<file path="src/rtl/tu_scheduler.sv">
// Time-unit scheduler: sequences per-image evaluation of the output neuron block,
// accumulates per-neuron spike totals and picks the winning neuron.
module tu_scheduler #(
    parameter int N       = 8,
    parameter int T_STEPS = 350,
    parameter int TO_CYC  = 4095,
    parameter int CW      = 8,
    localparam int IW     = (N > 1) ? $clog2(N) : 1
) (
    input  logic            clk,
    input  logic            rst,
    input  logic            start_img,
    input  logic            valid_op_nub,
    input  logic [N-1:0]    spike_op_nub,
    output logic            start_core_img,
    output logic            start_op_nub,
    output logic            TU_incre,
    output logic [9:0]      tu_cnt,
    output logic            busy,
    output logic            img_done,
    output logic            timeout_err,
    output logic [N*CW-1:0] spike_cnt,
    output logic [IW-1:0]   winner
);

    // state  | meaning
    // IDLE   | waiting for start_img
    // INIT   | clear per-image state, pulse start_core_img
    // FIRE   | launch one time-unit evaluation
    // WAIT   | wait for valid_op_nub under watchdog
    // ADV    | advance time unit or finish
    // DONE   | register winner, pulse img_done
    typedef enum logic [2:0] {S_IDLE, S_INIT, S_FIRE, S_WAIT, S_ADV, S_DONE} state_t;

    localparam logic [9:0]  TU_LAST = 10'(T_STEPS - 1);
    localparam logic [15:0] WD_LAST = 16'(TO_CYC - 1);

    state_t               state_q, state_d;
    logic [9:0]           tu_q, tu_d;
    logic [15:0]          wd_q, wd_d;
    logic [N-1:0][CW-1:0] cnt_q, cnt_d;
    logic [IW-1:0]        win_q, win_d, best_idx;
    logic [CW-1:0]        best_val;
    logic                 tmo_q, tmo_d;
    logic                 core_q, fire_q, incr_q, done_q;

    // Strict greater-than keeps the lowest index on ties and yields 0 when all counts are zero.
    always_comb begin
        best_val = cnt_q[0];
        best_idx = '0;
        for (int i = 1; i < N; i++) begin
            if (cnt_q[i] > best_val) begin
                best_val = cnt_q[i];
                best_idx = IW'(i);
            end
        end
    end

    always_comb begin
        state_d = state_q;
        tu_d    = tu_q;
        wd_d    = wd_q;
        cnt_d   = cnt_q;
        win_d   = win_q;
        tmo_d   = tmo_q;
        unique case (state_q)
            S_IDLE: begin
                if (start_img) state_d = S_INIT;
            end
            S_INIT: begin
                tu_d    = '0;
                wd_d    = '0;
                cnt_d   = '0;
                tmo_d   = 1'b0;
                state_d = S_FIRE;
            end
            S_FIRE: begin
                wd_d    = '0;
                state_d = S_WAIT;
            end
            S_WAIT: begin
                if (valid_op_nub) begin
                    for (int i = 0; i < N; i++) begin
                        if (spike_op_nub[i] && (cnt_q[i] != {CW{1'b1}})) cnt_d[i] = cnt_q[i] + 1'b1;
                    end
                    state_d = S_ADV;
                end else if (wd_q == WD_LAST) begin
                    tmo_d   = 1'b1;
                    state_d = S_DONE;
                end else begin
                    wd_d = wd_q + 16'd1;
                end
            end
            S_ADV: begin
                if (tu_q == TU_LAST) begin
                    state_d = S_DONE;
                end else begin
                    tu_d    = tu_q + 10'd1;
                    state_d = S_FIRE;
                end
            end
            S_DONE: begin
                win_d   = best_idx;
                state_d = S_IDLE;
            end
            default: state_d = S_IDLE;
        endcase
    end

    // Pulses are decoded from the next state so each one is a flop that is high for exactly the state's cycle.
    always_ff @(posedge clk or negedge rst) begin
        if (!rst) begin
            state_q <= S_IDLE;
            tu_q    <= '0;
            wd_q    <= '0;
            cnt_q   <= '0;
            win_q   <= '0;
            tmo_q   <= 1'b0;
            core_q  <= 1'b0;
            fire_q  <= 1'b0;
            incr_q  <= 1'b0;
            done_q  <= 1'b0;
        end else begin
            state_q <= state_d;
            tu_q    <= tu_d;
            wd_q    <= wd_d;
            cnt_q   <= cnt_d;
            win_q   <= win_d;
            tmo_q   <= tmo_d;
            core_q  <= (state_d == S_INIT);
            fire_q  <= (state_d == S_FIRE);
            incr_q  <= (state_d == S_ADV);
            done_q  <= (state_d == S_DONE);
        end
    end

    assign start_core_img = core_q;
    assign start_op_nub   = fire_q;
    assign TU_incre       = incr_q;
    assign img_done       = done_q;
    assign tu_cnt         = tu_q;
    assign busy           = (state_q != S_IDLE);
    assign timeout_err    = tmo_q;
    assign spike_cnt      = cnt_q;
    assign winner         = win_q;

endmodule

</file>
<file path="config.mk">
export PLATFORM = ihp-sg13g2
export DESIGN_NAME = tu_scheduler
export DESIGN_NICKNAME = d
export VERILOG_FILES = /design/src/rtl/tu_scheduler.sv
export SDC_FILE = /design/constraint.sdc
export NUM_CORES = 1
export LEC_CHECK = 0
export ABC_AREA = 1
export BUFFER_PORTS_ARGS = -buffer_cell sg13g2_buf_4
export CAP_MARGIN = 40
export CORE_UTILIZATION = 54
export DETAILED_ROUTE_END_ITERATION = 7
export PLACE_DENSITY = 0.77
export SLEW_MARGIN = 5
export SYNTH_ARGS = -nofsm -noshare
export SYNTH_HDL_FRONTEND = slang
export SYNTH_SLANG_ARGS = --single-unit
</file>
<file path="constraint.sdc">
create_clock -name clk -period 5.2 [get_ports clk]
set_input_delay 1.04 -clock clk [delete_from_list [all_inputs] [get_ports clk]]
set_output_delay 1.04 -clock clk [all_outputs]
set_load 0.02 [all_outputs]
</file>
# Yosys cells after proc, flatten, opt, wreduce, memory -nomap -nowiden
# Index checks and enable logic that the tools add are counted.
# Widths: inputs -> output; s select.
[classes]
add_sub_neg = 10
magnitude_cmp = 7
n_eq_ne = 32
muxes = 36
n_reduce_logical = 25
[ops]
columns = ["operator", "n"]
rows = [
  ["$pmux 64 s2", 1],
  ["$mux 8", 14],
  ["$add 8x1->8 const B", 8],
  ["$mux 64", 1],
  ["$ne 8x8->1 const B", 8],
  ["$gt 8x8->1", 7],
  ["$mux 16", 2],
  ["$pmux 16 s2", 1],
  ["$reduce_and 3->1", 10],
  ["$mux 3", 9],
  ["$ne 2x2->1 const B", 13],
  ["$pmux 10 s2", 1],
  ["$add 16x1->16 const B", 1],
  ["$eq 16x12->1 const B", 1],
  ["$pmux 3 s5", 1],
  ["$eq 3x3->1 const B", 4],
  ["$add 10x1->10 const B", 1],
  ["$eq 10x9->1 const B", 1],
  ["$mux 10", 1],
  ["$eq 3x2->1 const B", 3],
  ["$logic_and 1x1->1", 8],
  ["$eq 3x1->1 const B", 2],
  ["$reduce_bool 2->1", 3],
  ["$logic_not 3->1", 1],
  ["6 further kinds", 8],
]
[word_totals]
register_bits = 101
input_bits = 12
out_inout_bits = 83
wordCells = 127

# Logic depth before layout (Yosys ltp)
# Gate-level depths: netlist of run 1.
[depth]
ltp_word = 14
depth_mapped = 80
mapped_depth_nobuf = 79

# Least setup slack after synthesis of run 1
# No wires, ideal clock.
[synth_path]
kind = "register to register"
startpoint = "register cnt_q (netlist bit spike_cnt[7])"
endpoint = "register win_q[1] (netlist: winner[1])"
setup_time_ps = 118
t_arrival_ps = 4837
required_time_ps = 5082
setup_slack_ps = 245
stages_incl_launch_ff = 65
path_buffers = 10
period_less_slack_ps = 4955
path_cell_list = "dfrbpq_1 xnor2_1 nand3_1 nor2_2 nand3_1 buf_2 nand2_2 buf_8 nand2_1 o21ai_1 nor2_1 nor2_2 nand2_2 inv_1 nand2_2 nand2_2 nand2_2 buf_8 [29 not listed] xnor2_1 nand2_1 nor2_2 nand3_1 buf_4 nand2_2 buf_8 nand2_1 o21ai_1 nor2_1 nor2_2 nand2_2 nor2_2 nand3_1 nand2_2 nand2_2 nor2b_2 nor2b_2"
[synth_between]
elab_chain_cells = 14
word_cells_on_any_way = 19
cone_classes = "7 x order compare; 12 x mux"
[synth_lines]
columns = ["item", "line", "rtl"]
rows = [
  ["from (decl)", "41", "logic [N-1:0][CW-1:0] cnt_q, cnt_d;"],
  ["from (signal assigned)", "127", "cnt_q <= cnt_d;"],
  ["$gt 8x8->1", "52", "if (cnt_q[i] > best_val) begin"],
  ["$mux 8 (*)", "52", ""],
  ["$gt 8x8->1", "52", ""],
  ["$mux 8", "52", ""],
  ["$gt 8x8->1", "52", ""],
  ["$mux 8", "52", ""],
  ["$gt 8x8->1", "52", ""],
  ["$mux 8", "52", ""],
  ["$gt 8x8->1", "52", ""],
  ["$mux 8", "52", ""],
  ["$gt 8x8->1", "52", ""],
  ["$mux 8", "52", ""],
  ["$gt 8x8->1", "52", ""],
  ["$mux 3 (*)", "52", ""],
  ["to (signal assigned)", "128", "win_q <= win_d;"],
  ["to (decl)", "42", "logic [IW-1:0] win_q, win_d, best_idx;"],
]
# Every way passes the cells marked *; elsewhere a longest branch is shown, timed or not.
# A chain may end at the register's enable or synchronous reset.

# Final worst setup path of run 1
# Same ends and word-level chain as after synthesis.

==> results.txt, run 1 <==
The flow ran to the end, but the final reports show violations. The final reports fail on fanout limit, setup timing. The dominant cell type by count on the critical path is nand2_2.

The number of global-route vias before repair came out at 7011. The port buffer count came out at 94. STA classifies the critical path endpoint as a register. The data arrival time at the worst-slack endpoint is 5.81 ns. The final antenna-violating net count is 0.

In the routed layout, each cell is associated on average with a via count of 5.95. The final design area excluding fillers is 15400 sq um. The worst hold margin is 0.304 ns. The number of buffers and inverters on the critical path is 10.

The total number of tap cells is 0. The number of diodes came out at 0. After layout, the minimum clock period comes to 5.62 ns.

Each instance of the synthesized netlist takes up on average 12.3 sq um. In this run the critical register-to-register path is launched from spike_cnt[7]$_DFFE_PN0P_. The flop and latch count out of synthesis came out at 101.

The number of distinct library cells after synthesis is 30. After clock tree synthesis, the clock-pin slew on the worst setup and hold paths is 0.03 ns. The layout cell share with drive strength beyond 1 is 17.5%. The slew at the pin closest to its max-slew limit came out at 0.647 ns. The most used flip-flop cell after synthesis is dfrbpq_1. The count of unresolved DRC violations after routing came out at 0. Counting instances, the worst hold path has a depth of 2.

The maximum buffer depth of the clock tree came out at 2. Clock tree synthesis found a total of 101 sinks. The worst hold-check path type is register to register.

The max-fanout violation count came out at 1. For this run, the number of Yosys warnings is 1. Setup repair after global routing could not meet its margin everywhere. The count of maximum capacitance violations came out at 0. The first TritonRoute pass finished after 5 iterations. The number of levels the H-tree was split into came out at 4. The number of nets in the layout came out at 1234.

The CTS tree is done. The routed design has 27100 microns of wire. Entering global routing, the biggest net connects 17 pins. The number of nets produced by synthesis is 1013.

The critical path is of the register to register type. Global routing used 10.7% of the available tracks across all layers. The register area came out at 4950 sq um. The layout filler cell count is 1142. The area of the die came out at 34600 sq um.

The per-cell routed wire length is 22.0 microns. Metal2 is the most crowded layer. The placed cell area came out at 14000 sq um. The core area came out at 22200 sq um.

At the end of routability-driven placement, the weighted congestion stood at 0.512. The number of CTS-inserted buffers came out at 17. The Metal4 capacity usage during global routing is 0.310%. Of the synthesized area, sequential elements account for 40.1%. The Metal2 track demand over resource came out at 27.0%. The post-route clock period utilization is 108%.

After global routing the overflow that remains totals 0. The global-route track usage on Metal3 came out at 16.6%. The total I/O pin count came out at 95. The register-to-register setup slack came out at -0.42 ns. For this configuration, the core starts out at a cell density of 55.5%. The area occupied by multi-input gates is 6330 sq um. The aggregate negative setup slack is -1.18 ns. The peak fanout along the critical path is 8.

The post-synthesis to final-layout area growth came out at 24.9%. The number of endpoints failing setup at the final stage came out at 3. The timing-limited maximum frequency is 0.178 GHz. In this run the critical register-to-register path is captured at winner[1]$_DFFE_PN0P_. The cell type of the slowest stage on the worst timing path is dfrbpq_2.

The number of cells traversed by the worst register-to-register path came out at 66. Measured along the x axis, the die boundary spans 186 microns. The setup slack after layout is -0.420 ns. The cell row count came out at 39.

Clock latency on the worst-skew pair, taken at its later pin, is 0.30 ns. The clock root buffer is buf_8. The total count of max-transition violations in the final report was 0. The endpoint of the worst hold-timing path is wd_q[5]$_DFFE_PN0P_. The final route contains 7325 vias. The required time at the worst-slack endpoint is 5.39 ns. In this design, the stage delay of the slowest critical-path cell is 0.19 ns.

The kind of cell with the highest combined delay along the critical path is simple AND/OR/NAND/NOR gates. In this run the most critical hold path is launched from wd_q[5]$_DFFE_PN0P_. The first global-routing pass estimated 43600 microns of wire. Measured along the y axis, the die boundary spans 186 microns. The number of hold-slack violations in the final timing report is 0. Measured against its own limit, the worst slew margin works out to 74.2%.

The setup clock skew after layout is 0.00593 ns. STA classifies the critical path startpoint as a register. The initial antenna violation count came out at 0. The detailed placer's ending HPWL is 21000 microns.

The cell area that synthesis handed to floorplanning was 12300 sq um. The number of DRC violations after detailed-routing iteration 0 is 474. The gate count after technology mapping came out at 1001.
==> worst max path at each step <==
stage                                          from                     to  depth (start not counted)
after detailed placement  spike_cnt[14]$_DFFE_PN0P_  winner[1]$_DFFE_PN0P_                         64
after global placement    spike_cnt[14]$_DFFE_PN0P_  winner[2]$_DFFE_PN0P_                         62
final                      spike_cnt[7]$_DFFE_PN0P_  winner[1]$_DFFE_PN0P_                         66
after floorplan            spike_cnt[7]$_DFFE_PN0P_  winner[1]$_DFFE_PN0P_                         64
after global routing       spike_cnt[7]$_DFFE_PN0P_  winner[1]$_DFFE_PN0P_                         61
after CTS                 spike_cnt[14]$_DFFE_PN0P_  winner[1]$_DFFE_PN0P_                         67
==> state kept, by name, indices dropped and copies added, names as in the netlist <==
signal,cells
TU_incre,1
img_done,1
spike_cnt,64
start_core_img,1
start_op_nub,1
state_q,3
timeout_err,1
tu_cnt,10
wd_q,16
winner,3
==> layout make-up <==
class	instances	share of cell area, %
inverter	153	5.52
timing repair buffer	228	16.0
sequential	101	32.2
multi-input combinational	721	41.1
clock inverter	11	0.389
clock buffer	17	4.86
==> worst register-to-register path: cells and delay by family, from the launching register on <==
family / cells / stage delay, ns
buf+inv: 10 / 1.01
flops: 1 / 0.19
compound gates: 8 / 0.79
simple gates: 46 / 3.31
xor+xnor: 2 / 0.23
==> through the flow <==
stage	util, %	setup WS, ns	cells
CTS	67.9	-0.000997	1209
global route	69.3	-0.906	1231
global placement	63.0	-0.0835	1150
detailed placement	63.0	-0.194	1150
floorplan	-	0.245	1001
finish	69.3	-0.420	1231
==> synthesized netlist by cell type, types with 5 or more instances <==
cell	n	share of area, %
nor2b_1	12	0.88
nand2_2	26	2.3
nand2b_1	12	0.88
dfrbpq_1	101	40
a22oi_1	8	0.70
inv_2	5	0.29
nor2_2	9	0.79
buf_8	6	1.1
nand3_1	85	6.3
nand4_1	32	2.8
inv_1	147	6.5
buf_1	14	0.82
xnor2_1	6	0.71
a21oi_1	77	5.7
nor2b_2	5	0.51
o21ai_1	64	4.7
nor3_1	38	2.8
nor2_1	116	6.8
nand2_1	209	12
==> what timing repair did <==
action | 4_1_cts | 5_1_grt
resized for setup | 13 | 37
hold buffers | 0 | 0
setup buffers | 31 | 24
pin swaps | 10 | 38
endpoints found under the setup margin | 3 | 3
==> cells by family after synthesis <==
logic type / synth area share [%]
xor+xnor: 0.942
compound gates: 12.2
flops: 40.1
buf+inv: 9.46
simple gates: 37.3
==> layout by cell type (no fill, tap or decap), types with 8 or more instances in the layout <==
| master | n |
|---|---|
| nand2_1 | 189 |
| inv_1 | 156 |
| buf_1 | 115 |
| nor2_1 | 111 |
| dfrbpq_1 | 98 |
| buf_4 | 94 |
| nand3_1 | 85 |
| a21oi_1 | 75 |
| o21ai_1 | 64 |
| nand2_2 | 46 |
| nor3_1 | 36 |
| nand4_1 | 32 |
| buf_16 | 16 |
| nor2_2 | 14 |
| buf_2 | 13 |
| nand2b_1 | 12 |
| nor2b_1 | 12 |
| a22oi_1 | 8 |
==> metal layers <==
layer	wire [microns]	vias up
Metal3	11500	266
Metal1	-	3783
Metal5	19	-
Metal2	14100	3270
Metal4	1450	6
Power of run 1 is left out: the tool's default activity adds up to more than one toggle a clock period on the data nets, which glitch-free logic cannot reach.
==> run 2, diff against run 1 <==
Settings changed: SETUP_SLACK_MARGIN from default to 0.1.
==> run 2 against run 1 <==
Effect of this change: the flow still finishes with violations (fanout limit, setup timing); maximum frequency is 0.35% lower; highest routed layer is now Metal4; design area is 1.5% higher; sequential share of layout area is 0.45 points lower; die area stayed put; worst hold slack hardly changed; core utilization is 1.0 points higher; worst setup slack worse by 0.020 ns; via count is 2.6% higher; wire length is 3.2% higher.
==> results.txt, run 2 (synthesized netlist as in run 1, its figures left out) <==
The layout cell share with drive strength beyond 1 is 18.8% (+1.3 points). The aggregate global routing overflow is 0 (unchanged). The number of endpoints failing setup at the final stage is 3 (unchanged).

The timing-limited maximum frequency came to 0.177 GHz (-0.35%). The core area came out at 22200 sq um (unchanged). The number of global-route vias before repair came out at 7108 (+1.4%). The utilization after layout came out at 70.3% (+1.0 points). The vias per cell is 6.01 (+0.95%). The area of the die came out at 34600 sq um (unchanged).

The initial antenna violation count is 0 (unchanged). The checks that failed: fanout limit, setup timing. The required time at the worst-slack endpoint came to 5.39 ns (about the same). The critical path capture point type is a register. The overall die width came out at 186 microns (unchanged). The flow ran to the end, but the final reports show violations. The top cell types in the final layout, fill and taps aside, are nand2_1 (178), inv_1 (155), buf_1 (131), nor2_1 (109), dfrbpq_1 (97). The insertion delay of the later-clocked pin in the worst-skew pair was 0.30 ns (about the same). The number of DRC violations after detailed-routing iteration 0 came to 615 (+30%). The cell type of the slowest stage on the worst timing path is o21ai_1. The layout filler cell count came out at 1117 (-2.2%). Compared with the post-synthesis result, the final layout area differs by 26.7%.

The number of hold-slack violations in the final timing report is 0 (unchanged). The first-pass GRT wire length is 44100 microns (+1.2%). The number of hold-repair buffers added at the cts stage is 0 (unchanged). The delay of the slowest cell on the worst path is 0.25 ns (+0.06 ns). The CTS clock-pin slew for the worst setup and hold paths is 0.03 ns (about the same). The total count of max-transition violations in the final report was 0 (unchanged). The peak fanout along the critical path came to 8 (unchanged). The CTS tree is done.

The number of CTS-inserted buffers is 17 (unchanged). Leaving out fill and tap cells, the most frequent cell in the layout is nand2_1. The area occupied by multi-input gates was 6380 sq um (+0.77%). The register area is 4960 sq um (about the same).

The overall fraction of global-route tracks in use is 10.9% (+0.13 points). By startpoint and endpoint, the worst setup path is classified as register to register. The max-fanout violation count came out at 1 (unchanged). The largest net degree at the start of global routing came out at 17 (unchanged). The worst slew margin relative to its limit came to 72.8% (-1.4 points). The post-route clock period utilization came out at 108% (+0.38 points). The setup slack after layout is -0.440 ns (-0.0200 ns). The count of maximum capacitance violations is 0 (unchanged).

The cell row count was 39 (unchanged). The time the worst path needs with I/O delays and setup is 5.64 ns (+0.0200 ns). The final antenna-violating net count is 0 (unchanged). The number of levels the H-tree was split into came to 4 (unchanged). The count of TritonRoute iterations in the first routing pass came to 5 (unchanged). The slew at the pin closest to its max-slew limit came out at 0.682 ns (+0.0348 ns). The final weighted congestion in routability-driven placement came out at 0.512 (unchanged).

The port buffer count is 94 (unchanged). The per-cell routed wire length is 22.3 microns (+1.6%). The min-delay analysis places its worst path in the category register to register. The total number of tap cells came to 0 (unchanged). The number of vias after detailed routing came to 7515 (+2.6%). The flip-flop count of the largest register, all copies and words added came out at 64 (unchanged). The data arrival time at the worst-slack endpoint came out at 5.83 ns (+0.02 ns). The total number of clock tree sinks came out at 101 (unchanged). The dominant cell type by count on the critical path is nand2_2. The total I/O pin count is 95 (unchanged).

The aggregate negative setup slack is -1.26 ns (-0.0888 ns). The clock root buffer is buf_8. The detailed placer's ending HPWL came out at 21000 microns (unchanged). The starting utilization of the core area is 55.5% (unchanged). The worst hold margin came out at 0.304 ns (-0.000307 ns).

The die extent in y came out at 186 microns (unchanged). The number of diodes came out at 0 (unchanged). The maximum buffer depth of the clock tree came out at 2 (unchanged). The number of nets in the layout is 1254 (+1.6%). Setup repair after global routing could not meet its margin everywhere. The wire length reported by the detailed router is 27900 microns (+3.2%). The setup clock skew after layout is 0.00568 ns (-0.000245 ns). The register-to-register setup slack was -0.44 ns (-0.02 ns). The startpoint type of the worst setup path is a register. The count of unresolved DRC violations after routing came to 0 (unchanged).
run 2: cell count changes in the layout (fill, tap and decap cells not counted), sizes merged:
| cell | previous run | this run |
|---|---|---|
| buf | 245 | 265 |
run 2: metrics by stage:
stage / setup WS [ns] / area, sq um / instances
after floorplan: 0.245 / 12300 / 1001
after global placement: -0.0835 / 14000 / 1150
after detailed placement: -0.194 / 14000 / 1150
after CTS: 0.0394 / 15300 / 1227
after global routing: -0.868 / 15600 / 1251
final: -0.440 / 15600 / 1251
run 2: layout make-up:
class	instances	share of cell area, %
Timing Repair Buffer	248	16.8
Inverter	153	5.46
Clock inverter	11	0.383
Sequential cell	101	31.7
Multi-Input combinational cell	721	40.8
Clock buffer	17	4.79
run 2: critical path: cells and delay by family (launching register included):
family,cells,cell delay [ns]
XOR/XNOR,2,0.19
AND/OR/NAND/NOR,42,2.98
flip-flops,1,0.19
AO/OA/AOI/OAI,5,0.68
buffers and inverters,18,1.46
run 2: routing by layer:
layer	wire, microns	global-route usage [%]
Metal5	0	0
Metal4	1860	0.310
Metal3	11700	16.7
Metal2	14400	27.5
run 2: final timing paths:
kind	to	depth (start not counted)	from
hold / removal	wd_q[5]$_DFFE_PN0P_	2	wd_q[5]$_DFFE_PN0P_
min in group asynchronous	spike_cnt[49]$_DFFE_PN0P_	1	rst
setup reg to reg	winner[1]$_DFFE_PN0P_	67	spike_cnt[7]$_DFFE_PN0P_
setup / recovery	winner[1]$_DFFE_PN0P_	67	spike_cnt[7]$_DFFE_PN0P_
hold reg to reg	wd_q[5]$_DFFE_PN0P_	2	wd_q[5]$_DFFE_PN0P_
max in group asynchronous	spike_cnt[29]$_DFFE_PN0P_	4	rst
run 2: timing repair:
item / CTS / global route
gates resized for setup: 24 / 47
setup buffers: 49 / 24
pin swaps: 11 / 47
setup endpoints to repair: 3 / 3
Power of run 2 is left out for the same reason.
